The PDK used here is ASAP7 with modified .lib files: the timing, capacitance and power values were changed, while the .lef, .gds and wire RC files are unchanged. All results below are for the modified .lib, and differ from what the original PDK gives.

===== src/rtl/uart_tx_arbiter.sv =====
// -----------------------------------------------------------------------------
// uart_tx_arbiter
//   Shares one uart_tx instance between NREQ byte-stream requesters. Ownership
//   is granted round-robin per packet: the owner keeps the UART until it sends
//   a byte flagged last. The arbiter drives start/data into uart_tx, follows
//   its busy flag and raises a one-cycle timeout pulse if busy never rises.
//
// Ports
//   clk          system clock
//   resetn       synchronous, active-low reset
//   req_valid    [NREQ]    requester i presents a byte on req_data[8i+7:8i]
//   req_data     [8*NREQ]  packed request bytes
//   req_last     [NREQ]    byte of requester i ends its packet
//   req_ready    [NREQ]    registered one-hot accept strobe
//   tx_data      [8]       byte to uart_tx
//   tx_start     1         single-cycle start pulse to uart_tx
//   tx_busy      1         busy flag from uart_tx
//   grant_valid  1         a packet lock is held
//   grant_id     [IDW]     current or most recent owner
//   timeout_err  1         single-cycle pulse: tx_busy never rose after start
// -----------------------------------------------------------------------------
module uart_tx_arbiter #(
  parameter int NREQ         = 4,
  parameter int IDW          = 2,
  parameter int BUSY_TIMEOUT = 64
) (
  input  logic              clk,
  input  logic              resetn,
  input  logic [NREQ-1:0]   req_valid,
  input  logic [8*NREQ-1:0] req_data,
  input  logic [NREQ-1:0]   req_last,
  output logic [NREQ-1:0]   req_ready,
  output logic [7:0]        tx_data,
  output logic              tx_start,
  input  logic              tx_busy,
  output logic              grant_valid,
  output logic [IDW-1:0]    grant_id,
  output logic              timeout_err
);

  localparam int CW = $clog2(BUSY_TIMEOUT);

  localparam logic [1:0] S_IDLE      = 2'd0;
  localparam logic [1:0] S_ACCEPT    = 2'd1;
  localparam logic [1:0] S_WAIT_BUSY = 2'd2;
  localparam logic [1:0] S_WAIT_DONE = 2'd3;

  logic [1:0]     state;
  logic [IDW-1:0] rr_ptr;
  logic           last_q;
  logic [CW-1:0]  busy_cnt;

  // Unpack the request bus into one byte per requester.
  logic [7:0] req_byte [NREQ];
  for (genvar gi = 0; gi < NREQ; gi++) begin : g_unpack
    assign req_byte[gi] = req_data[8*gi +: 8];
  end

  // Round-robin pick: rotate valids so rr_ptr lands at bit 0, take the lowest
  // set bit, then rotate the offset back into a requester index.
  logic [2*NREQ-1:0] valid_dbl;
  logic [2*NREQ-1:0] valid_sh;
  logic [NREQ-1:0]   valid_rot;
  logic              pick_found;
  logic [IDW:0]      pick_off;
  logic [IDW:0]      pick_sum;
  logic [IDW-1:0]    pick_idx;

  assign valid_dbl = {req_valid, req_valid};
  assign valid_sh  = valid_dbl >> rr_ptr;
  assign valid_rot = valid_sh[NREQ-1:0];

  // NOTE: every signal assigned here gets a value before any branch so the
  // block stays purely combinational and no latch is inferred.
  always_comb begin
    pick_found = 1'b0;
    pick_off   = '0;
    // Descending scan: the last hit written is the lowest offset.
    for (int k = NREQ - 1; k >= 0; k--) begin
      if (valid_rot[k]) begin
        pick_found = 1'b1;
        pick_off   = (IDW+1)'(k);
      end
    end
    pick_sum = {1'b0, rr_ptr} + pick_off;
    if (pick_sum >= (IDW+1)'(NREQ)) begin
      pick_idx = IDW'(pick_sum - (IDW+1)'(NREQ));
    end else begin
      pick_idx = IDW'(pick_sum);
    end
  end

  function automatic logic [IDW-1:0] next_idx(input logic [IDW-1:0] idx);
    if (idx == IDW'(NREQ - 1)) begin
      return '0;
    end
    return idx + 1'b1;
  endfunction

  function automatic logic [NREQ-1:0] onehot(input logic [IDW-1:0] idx);
    return {{(NREQ-1){1'b0}}, 1'b1} << idx;
  endfunction

  // NOTE: reset is sampled on the clock edge only (synchronous); all state
  // and outputs return to zero on that edge, abandoning any transfer.
  // NOTE: sequential state uses non-blocking assignments so every register
  // sees the pre-edge values of the others.
  always_ff @(posedge clk) begin
    if (!resetn) begin
      state       <= S_IDLE;
      rr_ptr      <= '0;
      last_q      <= 1'b0;
      busy_cnt    <= '0;
      req_ready   <= '0;
      tx_data     <= 8'h00;
      tx_start    <= 1'b0;
      grant_valid <= 1'b0;
      grant_id    <= '0;
      timeout_err <= 1'b0;
    end else begin
      tx_start    <= 1'b0;
      timeout_err <= 1'b0;

      case (state)
        S_IDLE: begin
          // A UART that is still busy (ours or not) blocks any accept.
          if (!tx_busy) begin
            if (grant_valid) begin
              // Locked: only the owner may continue its packet.
              if (req_valid[grant_id]) begin
                req_ready <= onehot(grant_id);
                state     <= S_ACCEPT;
              end
            end else if (pick_found) begin
              grant_id    <= pick_idx;
              grant_valid <= 1'b1;
              req_ready   <= onehot(pick_idx);
              state       <= S_ACCEPT;
            end
          end
        end

        S_ACCEPT: begin
          // The byte transfers on this edge since req_ready is high now.
          tx_data   <= req_byte[grant_id];
          last_q    <= req_last[grant_id];
          req_ready <= '0;
          tx_start  <= 1'b1;
          busy_cnt  <= '0;
          state     <= S_WAIT_BUSY;
        end

        S_WAIT_BUSY: begin
          if (tx_busy) begin
            busy_cnt <= '0;
            state    <= S_WAIT_DONE;
          end else if (!tx_start) begin
            // The timeout window opens once the start pulse has ended.
            if (busy_cnt == CW'(BUSY_TIMEOUT - 1)) begin
              timeout_err <= 1'b1;
              grant_valid <= 1'b0;
              rr_ptr      <= next_idx(grant_id);
              busy_cnt    <= '0;
              state       <= S_IDLE;
            end else begin
              busy_cnt <= busy_cnt + 1'b1;
            end
          end
        end

        S_WAIT_DONE: begin
          if (!tx_busy) begin
            if (last_q) begin
              grant_valid <= 1'b0;
              rr_ptr      <= next_idx(grant_id);
            end
            state <= S_IDLE;
          end
        end

        default: state <= S_IDLE;
      endcase
    end
  end

endmodule


===== config.mk =====
export PLATFORM = asap7
export DESIGN_NAME = uart_tx_arbiter
export DESIGN_NICKNAME = d
export VERILOG_FILES = /design/src/rtl/uart_tx_arbiter.sv
export SDC_FILE = /design/constraint.sdc
export NUM_CORES = 1
export LEC_CHECK = 0
export ABC_AREA = 1
export BUFFER_PORTS_ARGS = -buffer_cell BUFx2_ASAP7_75t_R
export CORE_MARGIN = 1.2
export CORE_UTILIZATION = 55
export CORNER = WC
export DETAILED_ROUTE_END_ITERATION = 10
export PLACE_DENSITY = 0.83
export SKIP_CTS_REPAIR_TIMING = 1
export SYNTH_ARGS = -nofsm -noshare
export SYNTH_HDL_FRONTEND = slang
export SYNTH_SLANG_ARGS = --single-unit
export WC_NLDM_LIB_FILES = /design/modified/asap7sc7p5t_AO_RVT_SS_nldm_211120.lib /design/modified/asap7sc7p5t_INVBUF_RVT_SS_nldm_220122.lib /design/modified/asap7sc7p5t_OA_RVT_SS_nldm_211120.lib /design/modified/asap7sc7p5t_SIMPLE_RVT_SS_nldm_211120.lib /design/modified/asap7sc7p5t_SEQ_RVT_SS_nldm_220123.lib

===== constraint.sdc =====
# times in ps, capacitances in fF
create_clock -name clk -period 1170 [get_ports clk]
set_clock_uncertainty 5 [all_clocks]
set_input_delay 351 -clock clk [delete_from_list [all_inputs] [get_ports clk]]
set_output_delay 351 -clock clk [all_outputs]
set_load 0.5 [all_outputs]

===== asap7_excerpts/config.mk =====
# Some lines of asap7/config.mk
# A value set with ?= is a default, which the design's own settings replace.
export DONT_USE_CELLS          = *x1p*_ASAP7* *xp*_ASAP7*
export DONT_USE_CELLS          += SDF* ICG*
export IO_PLACER_H             ?= M4
export IO_PLACER_V             ?= M5
export PLACE_DENSITY ?= 0.60
export MIN_ROUTING_LAYER       ?= M2
export MIN_CLK_ROUTING_LAYER   ?= M4
export MAX_ROUTING_LAYER       ?= M7

===== asap7_excerpts/tech.lef =====
# Some lines of asap7/lef/asap7_tech_1x_201209.lef
LAYER M1
  TYPE ROUTING ;
  DIRECTION VERTICAL ;
  PITCH 0.036 ;
  WIDTH 0.018 ;
END M1
LAYER M2
  TYPE ROUTING ;
  DIRECTION HORIZONTAL ;
  WIDTH 0.018 ;
  PITCH 0.045 0.036 ;
END M2
LAYER M3
  TYPE ROUTING ;
  DIRECTION VERTICAL ;
  PITCH 0.036 ;
  WIDTH 0.018 ;
END M3
LAYER M4
  TYPE ROUTING ;
  DIRECTION HORIZONTAL ;
  PITCH 0.048 ;
  WIDTH 0.024 ;
END M4
LAYER M5
  TYPE ROUTING ;
  DIRECTION VERTICAL ;
  PITCH 0.048 ;
  WIDTH 0.024 ;
END M5
LAYER M6
  TYPE ROUTING ;
  DIRECTION HORIZONTAL ;
  PITCH 0.064 ;
  WIDTH 0.032 ;
END M6
LAYER M7
  TYPE ROUTING ;
  DIRECTION VERTICAL ;
  PITCH 0.064 ;
  WIDTH 0.032 ;
  TYPE ROUTING ;
  DIRECTION VERTICAL ;
END M7
# Some lines of asap7/lef/asap7sc7p5t_28_R_1x_220121a.lef
SITE asap7sc7p5t
  CLASS CORE ;
  SIZE 0.054 BY 0.270 ;
END asap7sc7p5t

===== asap7_excerpts/setRC.tcl =====
# Some lines of asap7/setRC.tcl
# kohm/um and fF/um, for estimates until the routed wires are extracted.
set_layer_rc -layer M2 -resistance 4.62311E-02 -capacitance 1.84542E-01
set_layer_rc -layer M3 -resistance 3.63251E-02 -capacitance 1.53955E-01
set_layer_rc -layer M4 -resistance 2.03083E-02 -capacitance 1.89434E-01
set_layer_rc -layer M5 -resistance 1.93005E-02 -capacitance 1.71593E-01
set_layer_rc -layer M6 -resistance 1.18619E-02 -capacitance 1.76146E-01
set_layer_rc -layer M7 -resistance 1.25311E-02 -capacitance 1.47030E-01
set_wire_rc -signal -resistance 3.23151E-02 -capacitance 1.73323E-01
set_wire_rc -clock -resistance 5.13971E-02 -capacitance 1.44549E-01

===== asap7_excerpts/modified/cells.lib =====
/* modified .lib: these are not the original PDK's values */
/* An excerpt, not the whole library; the values are the modified ones that the flow read. Cells:
   for some kinds of gate, the type with the most instances after synthesis of the first run. Some
   cells of the worst setup path after layout of the first run are included. Some of that path's
   arcs have their delay table, with only the index points near the path's slews and loads. The
   other tables are samples, cut to their first index points. Units and nominal conditions, the same
   in each file, are given once. Other cells, attributes and tables are omitted. */
/* /design/modified/asap7sc7p5t_AO_RVT_SS_nldm_211120.lib (modified) */
library (asap7sc7p5t_AO_RVT_SS_nldm_211120) {
  delay_model : table_lookup;
  capacitive_load_unit (1,ff);
  leakage_power_unit : "1pW";
  time_unit : "1ps";
  voltage_unit : "1V";
  nom_voltage : 0.63;
  lu_table_template (delay_template_7x7_x1) {
    variable_1 : input_net_transition;
    variable_2 : total_output_net_capacitance;
  }
  power_lut_template (power_template_7x7_x1) {
    variable_1 : input_transition_time;
    variable_2 : total_output_net_capacitance;
  }
  cell (AOI21x1_ASAP7_75t_R) {
    area : 0.11664;
    leakage_power () {
      value : 1718.33;
    }
    pin (Y) {
      direction : output;
      function : "(!A1 * !B) + (!A2 * !B)";
      max_capacitance : 23.04;
      timing () {
        related_pin : "A1";
        timing_sense : negative_unate;
        timing_type : combinational;
        cell_rise (delay_template_7x7_x1) {
          index_1 ("5, 10");
          index_2 ("0.36, 0.72");
          values ( \
            "11.2014, 13.4875", \
            "12.3071, 14.6098" \
          );
        }
      }
      internal_power () {
        related_pin : "B";
        when : "(!A1 * !A2)";
        rise_power (power_template_7x7_x1) {
          index_1 ("5, 10, 20");
          index_2 ("0.36, 0.72, 1.44");
          values ( \
            "0.234763, 0.237638, 0.240434", \
            "0.230717, 0.232241, 0.236198", \
            "0.226048, 0.227549, 0.229297" \
          );
        }
      }
    }
    pin (A1) {
      direction : input;
      capacitance : 0.82356;
    }
    pin (A2) {
      direction : input;
      capacitance : 0.708282;
    }
    pin (B) {
      direction : input;
      capacitance : 0.85308;
    }
  }
}
/* /design/modified/asap7sc7p5t_INVBUF_RVT_SS_nldm_220122.lib (modified) */
library (asap7sc7p5t_INVBUF_RVT_SS_nldm_211120) {
  lu_table_template (delay_template_7x7_x1) {
    variable_1 : input_net_transition;
    variable_2 : total_output_net_capacitance;
  }
  cell (BUFx2_ASAP7_75t_R) {
    area : 0.0729;
    leakage_power () {
      value : 942.95;
    }
    pin (Y) {
      direction : output;
      function : "A";
      max_capacitance : 92.16;
      timing () {
        related_pin : "A";
        timing_sense : positive_unate;
        timing_type : combinational;
        cell_fall (delay_template_7x7_x1) {
          index_1 ("40, 80, 160");
          index_2 ("1.44, 2.88");
          values ( \
            "37.5898, 41.9668", \
            "48.0209, 52.6879", \
            "61.659, 66.8263" \
          );
        }
      }
    }
    pin (A) {
      direction : input;
      capacitance : 0.53689;
    }
  }
  cell (INVx1_ASAP7_75t_R) {
    area : 0.04374;
    leakage_power () {
      value : 318.221;
    }
    pin (Y) {
      direction : output;
      function : "!A";
      max_capacitance : 46.08;
    }
    pin (A) {
      direction : input;
      capacitance : 0.682944;
    }
  }
  cell (INVx2_ASAP7_75t_R) {
    area : 0.05832;
    pin (Y) {
      direction : output;
      function : "!A";
      max_capacitance : 92.16;
      timing () {
        related_pin : "A";
        timing_sense : negative_unate;
        timing_type : combinational;
        cell_fall (delay_template_7x7_x1) {
          index_1 ("160, 320");
          index_2 ("2.88, 5.76");
          values ( \
            "45.2482, 63.4138", \
            "61.5341, 86.9185" \
          );
        }
      }
    }
    pin (A) {
      direction : input;
      capacitance : 1.30904;
    }
  }
}
/* /design/modified/asap7sc7p5t_OA_RVT_SS_nldm_211120.lib (modified) */
library (asap7sc7p5t_OA_RVT_SS_nldm_211120) {
  lu_table_template (delay_template_7x7_x1) {
    variable_1 : input_net_transition;
    variable_2 : total_output_net_capacitance;
  }
  power_lut_template (power_template_7x7_x1) {
    variable_1 : input_transition_time;
    variable_2 : total_output_net_capacitance;
  }
  cell (OA21x2_ASAP7_75t_R) {
    area : 0.10206;
    leakage_power () {
      value : 1871.76;
    }
    pin (Y) {
      direction : output;
      function : "(A1 * B) + (A2 * B)";
      max_capacitance : 92.16;
      timing () {
        related_pin : "A1";
        timing_sense : positive_unate;
        timing_type : combinational;
        cell_rise (delay_template_7x7_x1) {
          index_1 ("5, 10, 20");
          index_2 ("1.44, 2.88, 5.76");
          values ( \
            "33.519, 39.9594, 51.2005", \
            "35.2185, 41.6678, 52.9126", \
            "39.0506, 45.4692, 56.7224" \
          );
        }
      }
      internal_power () {
        related_pin : "B";
        when : "(!A1 * A2)";
        rise_power (power_template_7x7_x1) {
          index_1 ("5, 10, 20");
          index_2 ("1.44, 2.88");
          values ( \
            "0.166561, 0.173878", \
            "0.164231, 0.17129", \
            "0.160295, 0.166687" \
          );
        }
      }
    }
    pin (A1) {
      direction : input;
      capacitance : 0.446314;
    }
    pin (A2) {
      direction : input;
      capacitance : 0.472344;
    }
    pin (B) {
      direction : input;
      capacitance : 0.462499;
    }
  }
}
/* /design/modified/asap7sc7p5t_SIMPLE_RVT_SS_nldm_211120.lib (modified) */
library (asap7sc7p5t_SIMPLE_RVT_SS_nldm_211120) {
  lu_table_template (delay_template_7x7_x1) {
    variable_1 : input_net_transition;
    variable_2 : total_output_net_capacitance;
  }
  cell (AND3x1_ASAP7_75t_R) {
    area : 0.08748;
    leakage_power () {
      value : 1115.77;
    }
    pin (Y) {
      direction : output;
      function : "(A * B * C)";
      max_capacitance : 46.08;
      timing () {
        related_pin : "A";
        timing_sense : positive_unate;
        timing_type : combinational;
        cell_rise (delay_template_7x7_x1) {
          index_1 ("5, 10");
          index_2 ("0.72, 1.44");
          values ( \
            "29.774, 35.1903", \
            "30.8978, 36.2822" \
          );
        }
      }
    }
    pin (A) {
      direction : input;
      capacitance : 0.471854;
    }
    pin (B) {
      direction : input;
      capacitance : 0.439574;
    }
    pin (C) {
      direction : input;
      capacitance : 0.438895;
    }
  }
  cell (NAND2x1_ASAP7_75t_R) {
    area : 0.08748;
    leakage_power () {
      value : 560.945;
    }
    pin (Y) {
      direction : output;
      function : "(!A) + (!B)";
      max_capacitance : 46.08;
      timing () {
        related_pin : "A";
        timing_sense : negative_unate;
        timing_type : combinational;
        cell_rise (delay_template_7x7_x1) {
          index_1 ("5, 10");
          index_2 ("0.72, 1.44, 2.88");
          values ( \
            "15.3981, 20.2807, 29.84", \
            "17.0895, 22.0139, 31.613" \
          );
        }
      }
    }
    pin (A) {
      direction : input;
      capacitance : 1.07288;
    }
    pin (B) {
      direction : input;
      capacitance : 1.07236;
    }
  }
  cell (NOR2x1_ASAP7_75t_R) {
    area : 0.08748;
    leakage_power () {
      value : 946.771;
    }
    pin (Y) {
      direction : output;
      function : "(!A * !B)";
      max_capacitance : 46.08;
      timing () {
        related_pin : "A";
        timing_sense : negative_unate;
        timing_type : combinational;
        cell_rise (delay_template_7x7_x1) {
          index_1 ("5, 10");
          index_2 ("0.72, 1.44");
          values ( \
            "21.6143, 28.8219", \
            "24.144, 31.4052" \
          );
        }
      }
    }
    pin (A) {
      direction : input;
      capacitance : 0.817978;
    }
    pin (B) {
      direction : input;
      capacitance : 0.831419;
    }
  }
  cell (OR3x1_ASAP7_75t_R) {
    area : 0.08748;
    leakage_power () {
      value : 588.853;
    }
    pin (Y) {
      direction : output;
      function : "(A) + (B) + (C)";
      max_capacitance : 46.08;
      timing () {
        related_pin : "A";
        timing_sense : positive_unate;
        timing_type : combinational;
        cell_rise (delay_template_7x7_x1) {
          index_1 ("5, 10");
          index_2 ("0.72, 1.44");
          values ( \
            "17.9032, 22.4388", \
            "19.5263, 24.0841" \
          );
        }
      }
    }
    pin (A) {
      direction : input;
      capacitance : 0.505245;
    }
    pin (B) {
      direction : input;
      capacitance : 0.470031;
    }
    pin (C) {
      direction : input;
      capacitance : 0.47051;
    }
  }
  cell (XNOR2x2_ASAP7_75t_R) {
    area : 0.16038;
    leakage_power () {
      value : 1836.78;
    }
    pin (Y) {
      direction : output;
      function : "(A * B) + (!A * !B)";
      max_capacitance : 92.16;
      timing () {
        related_pin : "A";
        timing_sense : positive_unate;
        timing_type : combinational;
        when : "B";
        cell_rise (delay_template_7x7_x1) {
          index_1 ("5, 10");
          index_2 ("1.44, 2.88, 5.76");
          values ( \
            "52.206, 61.8406, 78.4875", \
            "54.3725, 64.0106, 80.6592" \
          );
        }
      }
    }
    pin (A) {
      direction : input;
      capacitance : 0.839038;
    }
    pin (B) {
      direction : input;
      capacitance : 0.798676;
    }
  }
}
/* /design/modified/asap7sc7p5t_SEQ_RVT_SS_nldm_220123.lib (modified) */
library (asap7sc7p5t_SEQ_RVT_SS_nldm_220123) {
  lu_table_template (delay_template_7x7) {
    variable_1 : input_net_transition;
    variable_2 : total_output_net_capacitance;
  }
  power_lut_template (passive_power_template_7x1) {
    variable_1 : input_transition_time;
  }
  cell (DFFHQNx1_ASAP7_75t_R) {
    area : 0.2916;
    leakage_power () {
      value : 2046.36;
    }
    pin (QN) {
      direction : output;
      function : "IQN";
      max_capacitance : 46.08;
      timing () {
        related_pin : "CLK";
        timing_sense : non_unate;
        timing_type : rising_edge;
        cell_rise (delay_template_7x7) {
          index_1 ("80, 160");
          index_2 ("5.76, 11.52, 23.04");
          values ( \
            "203.184, 261.309, 374.44", \
            "225.69, 283.835, 396.942" \
          );
        }
      }
    }
    pin (CLK) {
      direction : input;
      capacitance : 0.527033;
      internal_power () {
        when : "(!D * !QN)";
        fall_power (passive_power_template_7x1) {
          index_1 ("5, 10");
          values ( \
            "0.528023, 0.525563" \
          );
        }
      }
    }
    pin (D) {
      direction : input;
      capacitance : 0.619177;
    }
    ff (IQN,IQNN) {
      clocked_on : "CLK";
      next_state : "!D";
    }
  }
}

Results with the modified .lib:
# The excerpt's cells in the synthesized netlist of the first run
# cell count area_um2
set synth_cell_usage {}
lappend synth_cell_usage {OA21x2 45 4.593}
lappend synth_cell_usage {INVx1 41 1.793}
lappend synth_cell_usage {AOI21x1 29 3.383}
lappend synth_cell_usage {DFFHQNx1 28 8.165}
lappend synth_cell_usage {NAND2x1 24 2.100}
lappend synth_cell_usage {BUFx2 19 1.385}
lappend synth_cell_usage {AND3x1 14 1.225}
lappend synth_cell_usage {OR3x1 10 0.875}
lappend synth_cell_usage {NOR2x1 7 0.612}
lappend synth_cell_usage {INVx2 4 0.233}
lappend synth_cell_usage {XNOR2x2 1 0.160}
lappend synth_cell_usage {{types not in the excerpt (17)} 58 6.532}
lappend synth_cell_usage {total 280 31.055}

# Slew, load and delay along the final worst setup path of the first run
# Loads are pin plus wire capacitance. Wire resistance can move a delay away from a plain table lookup.
dict set report layout_launch {
  path_kind {register to output}
  launch_clk_at_ps 76.9
}
# cell pins edges wire_delay_in_ps input_transition_ps fanout output_load_fF cell_delay_ps
set layout_arcs {}
lappend layout_arcs {DFFHQNx1 CLK->QN rise->rise 0.0 82.8 9 9.37 240.0}
lappend layout_arcs {INVx2 A->Y rise->fall 0.9 232.5 4 4.35 63.4}
lappend layout_arcs {BUFx2 A->Y fall->fall 0.2 77.7 1 0.66 44.9}
dict set report layout_capture {
  arrival_ps 426.2
  required_ps 814.0
  setup_slack_ps 387.8
}

Results with the modified .lib:
==> reports/qor.yml, run 1 <==
status: "finished clean"
drc_errors: 0
final_cells: 378
end_kind: "output pin"
grt_max_degree: 24
die_width_um: 9.914
layout_commonest_cell: "BUFx2"
synth_fp_nets: 323
cts_buffers: 3
chipHeight_um: 9.914
post_dp_cell_area_sq_um: 35.23
vias: 2473
critical_path_arrival_ps: 426
cpPeakStageDelay_ps: 240
startpoint_type: "register"
hold_class: "register to register"
htreeDepth: 1
synth_cells: 280
slowest_stage: "DFFHQNx1"
avgViaCountPerCell: 6.542
p_leak_uw: 0.2998
place_inst: 374
worst_slew_pin_slew_ps: 265.0
rsz0062_at_grt: "no"
hold_path_depth: 1
required_ps: 814
clk_pin_slew_ps: 83
ir_drop_mv: 0.7376
pin_count: 60
period_minus_slack_ps: 782.2
ant_nets: 0
max_cap_viol_count: 0
hold_violations: 0
finalSetupTns_ps: 0
nets: 368
die-area_sq_um: 98.29
setup_viol: 0
path_max_fanout: 9
cts_tree: "done"
slew_violations: 0
wirelength_um: 611
path_cells: "INVx2 -> BUFx2"
clock-sinks: 28
timing.fmax_mhz: 1278
power.density_nw_per_um2: 2410
grt_pass1_wl_um: 1018
reg2regPathDepth: 10
nFillCells: 308
final_cell_mix: "BUFx2, OA21x2, INVx1"
routedWlPerCell_um: 1.616
multi_input_area_sq_um: 18.63
place.gp.congestion: 0.5494
critical_path_class: "register to output pin"
cts-root-buf: "BUFx2"
grt_usage_pct: 7.736
yosysUniqueCellTypes: 28
yosysSeqAreaShare_pct: 26.29
rows: 27
design_area_sq_um: 35.52
core_area_sq_um: 54.33
drt_first_iter_violations: 37
regArea_sq_um: 8.165
diodes: 0
syn2layout_area_growth_pct: 14.37
synth_warnings: 1
drt_pass1_iterations: 2
initial_utilization_pct: 57.17
dp_hpwl_um: 488.4
min_period_over_period_pct: 66.86
first_global_vias: 2306
io_buffers: 59
yosys_register_bits: 28
syn_avg_cell_area_sq_um: 0.1109
drive_above_1_share_pct: 44.44
synth_area_sq_um: 31.06
clk-insertion-delay-late_ps: 78
gr-total-overflow: 0
max-clock-path-buffers: 2
maxSlewHeadroom_pct: 17.20
==> where the power goes <==
group | switching, uW | total (uW) | internal [uW]
combinational | 19.1 | 41.0 | 21.7
clock | 7.79 | 10.2 | 2.42
sequential | 2.20 | 34.4 | 32.1
==> sequential cells by signal (all words and copies together), names as in the netlist <==
name	cells
busy_cnt	6
grant_id	2
grant_valid	1
last_q	1
req_ready	4
rr_ptr	2
state	2
timeout_err	1
tx_data	8
tx_start	1
==> cell families after synthesis <==
group,Yosys count,share of synthesized area (%)
buffers and inverters,70,13.71
DFF,28,26.29
xor gates and xnor gates,1,0.5164
and+or+nand+nor,73,21.69
AOI/OAI and AO/OA,108,37.79
==> layer usage <==
layer	GRT usage, %	up-vias	routed length, um
M1	-	1011	-
M2	17.49	1263	234
M3	15.27	159	282
M4	1.439	40	51
M5	3.417	0	42
M6	0	0	0
M7	0	-	0
==> final cells by class <==
type                    instances  area share, %
repair buffers                 63          12.93
multi-input cells             182          52.46
flip-flops and latches         28          22.99
inverters                      47          6.363
clock inverters                 1         0.2053
well taps                      54          4.433
clock buffers                   3         0.6158
==> per-stage QoR <==
stage	total power (uW)	utilization [%]	setup WS [ps]	hold WS, ps
2_1_floorplan	71.46	-	463.3	110.0
3_3_place_gp	76.09	64.84	396.1	115.7
3_5_place_dp	76.44	64.84	386.6	118.3
4_1_cts	85.64	65.38	386.2	115.2
5_1_grt	88.87	65.38	366.7	124.7
6_report	85.59	65.38	387.8	115.0
==> worst paths after layout <==
| kind | slack (ps) | startpoint | to |
|---|---|---|---|
| max | 388 | grant_valid | grant_valid |
| min reg2reg | 115 | busy_cnt[3] | busy_cnt[3] |
| max reg2reg | 533 | rr_ptr[1] | req_ready[2] |
| min | 115 | busy_cnt[3] | busy_cnt[3] |
==> critical path: cells and delay by family, from the launching register on <==
kind	cells	cell delay, ps
buffers and inverters	2	108
DFF	1	240
==> synthesized netlist by cell type, drive strengths merged <==
cell / number / area share (%)
AND2: 9 / 2.7
AND3: 14 / 3.9
AND4: 1 / 0.33
AO21: 14 / 3.9
AOI21: 29 / 11
AOI211: 1 / 0.56
AOI221: 1 / 0.66
BUF: 23 / 6.4
DFFHQN: 28 / 26
INV: 47 / 7.3
NAND2: 26 / 7.7
NAND3: 2 / 1.0
NOR2: 7 / 2.0
OA21: 45 / 15
OA211: 11 / 4.1
OAI21: 5 / 1.9
OAI22: 2 / 0.94
OR2: 3 / 0.85
OR3: 10 / 2.8
OR4: 1 / 0.33
XNOR2: 1 / 0.52
Note: power is estimated with default switching activity, not from simulation.
==> run 2, diff against run 1 <==
--- a/config.mk
+++ b/config.mk
@@ -8,10 +8,10 @@
 export ABC_AREA = 1
 export BUFFER_PORTS_ARGS = -buffer_cell BUFx2_ASAP7_75t_R
 export CORE_MARGIN = 1.2
-export CORE_UTILIZATION = 55
+export CORE_UTILIZATION = 49
 export CORNER = WC
 export DETAILED_ROUTE_END_ITERATION = 10
-export PLACE_DENSITY = 0.83
+export PLACE_DENSITY = 0.78
 export SKIP_CTS_REPAIR_TIMING = 1
 export SYNTH_ARGS = -nofsm -noshare
 export SYNTH_HDL_FRONTEND = slang
==> constraint.sdc (replaced) <==
# times in ps, capacitances in fF
create_clock -name clk -period 710 [get_ports clk]
set_clock_uncertainty 5 [all_clocks]
set_input_delay 213 -clock clk [delete_from_list [all_inputs] [get_ports clk]]
set_output_delay 213 -clock clk [all_outputs]
set_load 0.5 [all_outputs]
Results with the modified .lib:
==> reports/qor.yml, run 2 (synthesized netlist as in run 1, its figures left out) <==
timing.fmax_mhz: 1589
hold_violations: 0  # unchanged
initial_utilization_pct: 52.10  # -5.1 points
wirelength_um: 633  # +3.6%
path_cells: "INVx1 -> BUFx2"
path_max_fanout: 22  # +13
diodes: 0  # unchanged
end_kind: "output pin"
layout_commonest_cell: "BUFx2"
grt_pass1_wl_um: 1052  # +3.3%
critical_path_arrival_ps: 411  # -15 ps
m2_length_um: 269  # +15%
syn2layout_area_growth_pct: 14.79
cpPeakStageDelay_ps: 151  # -89 ps
clk-insertion-delay-late_ps: 80  # about the same
drive_above_1_share_pct: 44.62  # +0.17 points
reg_top3: "tx_data: 8 flops, busy_cnt: 6 flops, req_ready: 4 flops"
slew_violations: 0  # unchanged
maxSlewHeadroom_pct: 29.91  # +13 points
die_width_um: 10.36  # +4.5%
routedWlPerCell_um: 1.661  # +2.8%
critical_path.top_delay_family: "buffers and inverters"
drc_errors: 0  # unchanged
nets: 369  # +0.27%
vias: 2487  # +0.57%
setup_viol: 0  # unchanged
dp_hpwl_um: 494.5  # +1.2%
rsz0062_at_grt: "no"
period_minus_slack_ps: 629.2
pin_count: 60  # unchanged
cts_tree: "done"
routed-wl-m3_um: 286  # +1.4%
hold_class: "register to register"
ir_drop_mv: 1.035  # +40%
status: "finished clean"
core_area_sq_um: 59.60  # +9.7%
drt_first_iter_violations: 37  # unchanged
rows: 28  # +3.7%
required_ps: 492  # -322 ps
largest-register: "tx_data"
finalSetupTns_ps: 0  # unchanged
p_leak_uw: 0.3002  # +0.13%
grt_usage_pct: 7.329  # -0.41 points
power.density_nw_per_um2: 3946  # +64%
htreeDepth: 1  # unchanged
final_cell_mix: "BUFx2, OA21x2, INVx1"
slowest_stage: "DFFHQNx1"
wl_m4_um: 39  # -24%
place.gp.congestion: 0.5434  # -1.1%
gr-total-overflow: 0  # unchanged
io_buffers: 59  # unchanged
startpoint_type: "register"
drt_pass1_iterations: 2  # unchanged
first_global_vias: 2302  # -0.17%
avgViaCountPerCell: 6.528  # -0.23%
critical_path_class: "register to output pin"
nFillCells: 336  # +9.1%
clock-sinks: 28  # unchanged
ant_nets: 0  # unchanged
max-clock-path-buffers: 2  # unchanged
clk_pin_slew_ps: 83  # about the same
grt_max_degree: 24  # unchanged
final_util_pct: 59.81  # -5.6 points
die-area_sq_um: 107.4  # +9.2%
largest_reg_flops: 8  # unchanged
min_period_over_period_pct: 88.62
worst_slew_pin_slew_ps: 224.3  # -40.66 ps
critPathBufInv: 2  # unchanged
cts-root-buf: "BUFx2"
cts_buffers: 3  # unchanged
routed.top_layer: "M5"
hold-worst-slack_ps: 101.5  # -13.48 ps
chipHeight_um: 10.36  # +4.5%
max_cap_viol_count: 0  # unchanged
-- run 2: cell type report --
cell class                 instances  area [sq um]  share of cell area [%]
inverter                          47         2.260                   6.339
tap                               56         1.633                   4.581
clock buffer                       3        0.2187                  0.6135
multi-input combinational        182         18.63                   52.27
timing repair buffer              64         4.666                   13.09
sequential                        28         8.165                   22.90
clock inverter                     1       0.07290                  0.2045
-- run 2: layer usage --
metal / track usage (%) / vias to the layer above
M2: 18.04 / 1296
M7: 0 / -
M5: 3.524 / 0
M3: 13.23 / 135
M6: 0 / 0
M1: - / 1013
M4: 0.9242 / 43
-- run 2: power by group --
group | internal [uW] | total [uW] | switching, uW
clock | 3.99 | 16.8 | 12.8
combinational | 35.4 | 68.5 | 32.8
sequential | 52.9 | 55.4 | 2.40
-- run 2: path summary, 6_finish.rpt --
kind / slack (ps) / end / cells past startpoint / startpoint
worst max-delay path: 81 / grant_id[0] / 2 / grant_id[0]
worst min register to register: 102 / rr_ptr[1] / 1 / rr_ptr[1]
worst max register to register: 113 / req_ready[0] / 12 / rr_ptr[0]
worst min-delay path: 102 / rr_ptr[1] / 1 / rr_ptr[1]
-- run 2: per-stage QoR --
stage | area [sq um] | std cells | setup slack, ps | total power (uW)
6_report | 35.65 | 381 | 80.76 | 140.7
5_1_grt | 35.65 | 381 | 55.05 | 146.7
4_1_cts | 35.65 | 381 | 75.90 | 141.5
3_5_place_dp | 35.36 | 377 | 77.94 | 125.7
3_3_place_gp | 35.36 | 377 | 88.95 | 125.2
2_1_floorplan | 31.06 | 280 | 141.3 | 117.6
==> run 3, diff against run 2 <==
--- a/config.mk
+++ b/config.mk
@@ -5,7 +5,7 @@
 export SDC_FILE = /design/constraint.sdc
 export NUM_CORES = 1
 export LEC_CHECK = 0
-export ABC_AREA = 1
+export ABC_AREA = 0
 export BUFFER_PORTS_ARGS = -buffer_cell BUFx2_ASAP7_75t_R
 export CORE_MARGIN = 1.2
 export CORE_UTILIZATION = 49
Results with the modified .lib:
==> reports/qor.yml, run 3 <==
drc_errors: 0  # unchanged
ys_top_cells_by_count: "INVx1, OA211x2, DFFHQNx1"
rrSetupSlack_ps: 175  # +62 ps
max_cap_viol_count: 0  # unchanged
grt_max_degree: 39  # +63%
cts_tree: "done"
syn_avg_cell_area_sq_um: 0.1139  # +2.7%
avgViaCountPerCell: 6.359  # -2.6%
routedWlPerCell_um: 1.606  # -3.3%
hold_class: "register to register"
synth_fp_nets: 299  # -7.4%
path_max_fanout: 9  # -59%
slew_violations: 0  # unchanged
rows: 28  # unchanged
min_period_over_period_pct: 83.75  # -4.9 points
first_global_vias: 2058  # -11%
drt_pass1_iterations: 4  # +2
yosysUniqueCellTypes: 31  # +11%
dp_hpwl_um: 446.1  # -9.8%
async_flop_share_pct: 0  # unchanged
ir_drop_mv: 0.9749  # -5.8%
synth_top_area_share_pct: 28.00  # +1.7 points
cts_buffers: 3  # unchanged
syn2layout_area_growth_pct: 13.95
vias: 2213  # -11%
synth_cells: 256  # -8.6%
diodes: 0  # unchanged
die_width_um: 10.11  # -2.4%
wirelength_um: 559  # -12%
critical_path_class: "register to output pin"
worst_slew_pin_slew_ps: 236.4  # +12.05 ps
place.gp.congestion: 0.5562  # +2.4%
chipHeight_um: 10.11  # -2.4%
io_buffers: 59  # unchanged
synth_ff_type: "DFFHQNx1"
maxSlewHeadroom_pct: 26.14  # -3.8 points
nets: 336  # -8.9%
yosys.cell_count.top_type: "INVx1"
pin_count: 60  # unchanged
clk_pin_slew_ps: 75  # -7 ps
synth_area_sq_um: 29.16  # -6.1%
layout_commonest_cell: "BUFx2"
cts-root-buf: "BUFx2"
reg_top3: "tx_data: 8 flops, busy_cnt: 6 flops, req_ready: 4 flops"
synth.area.top_cells: "DFFHQNx1, OA211x2, NAND2x1"
final_util_pct: 57.32  # -2.5 points
drt_first_iter_violations: 37  # unchanged
grt_usage_pct: 6.914  # -0.42 points
initial_utilization_pct: 50.30  # -1.8 points
p_leak_uw: 0.2467  # -18%
clock-sinks: 28  # unchanged
setup_viol: 0  # unchanged
ant_nets: 0  # unchanged
status: "finished clean"
htreeDepth: 1  # unchanged
max-clock-path-buffers: 2  # unchanged
core_area_sq_um: 57.97  # -2.7%
drive_above_1_share_pct: 44.52  # -0.095 points
hold_violations: 0  # unchanged
finalSetupTns_ps: 0  # unchanged
synth_top_area_cell: "DFFHQNx1"
die-area_sq_um: 102.3  # -4.7%
rsz0062_at_grt: "no"
gr-total-overflow: 0  # unchanged
period_minus_slack_ps: 594.6  # -34.60 ps
yosys_register_bits: 28  # unchanged
critical_path_arrival_ps: 377  # -35 ps
final_cells: 348  # -8.7%
power.density_nw_per_um2: 3568  # -9.6%
startpoint_type: "register"
timing.fmax_mhz: 1682  # +5.8%
grt_pass1_wl_um: 921  # -12%
place_inst: 344  # -8.8%
synth_warnings: 1  # unchanged
yosysSeqAreaShare_pct: 28.00  # +1.7 points
clk-insertion-delay-late_ps: 76  # -4 ps
largest-register: "tx_data"
end_kind: "output pin"
required_ps: 492  # about the same
largest_reg_flops: 8  # unchanged
final_cell_mix: "BUFx2, INVx1, OA211x2"
-- run 3: layout make-up --
type,instances,area (sq um)
inverter,45,2.012
fill,313,24.74
timing repair buffer,62,4.520
sequential,28,8.194
clock buffer,4,0.2916
tap,56,1.633
multi-input combinational,153,16.58
-- run 3: routing by layer --
layer	vias up	track usage [%]	wire length [um]
M1	937	-	-
M2	1117	13.90	203
M5	0	2.347	24
M6	0	0	0
M4	25	4.597	77
M3	134	13.05	253
M7	-	0	0
-- run 3: per-stage QoR --
stage	setup slack [ps]	power (uW)	hold WS, ps	instance area (sq um)
floorplan	199.6	97.84	104.2	29.16
global placement	172.9	104.1	108.7	32.94
detailed placement	170.5	104.4	108.5	32.94
CTS	111.2	119.3	105.3	33.23
global route	94.63	123.5	114.0	33.23
finish	115.4	118.5	104.1	33.23
-- run 3: critical path, stage by stage (launching register included) --
cell      delay, ps
DFFHQNx1        200
INVx2            60
BUFx2            42
-- run 3: power breakdown --
part / internal, uW / total (uW) / switching [uW]
clock: 4.42 / 16.1 / 11.7
combinational: 26.6 / 48.1 / 21.3
sequential: 51.6 / 54.3 / 2.65
total: 82.6 / 119 / 35.7
-- run 3: cells by family (layout without fill, tap and decap cells) --
family          Yosys count  after routing  synth area share (%)
compound gates           86             86                 35.65
buf+inv                  75            111                 15.15
simple gates             65             65                 20.10
flops                    28             28                 28.00
xor+xnor                  2              2                 1.100
-- run 3: worst paths after layout --
path / end / depth (start not counted) / from
max: grant_valid / 2 / grant_valid
min: last_q / 1 / last_q
max reg2reg: rr_ptr[1] / 3 / grant_id[0]
min reg2reg: last_q / 1 / last_q
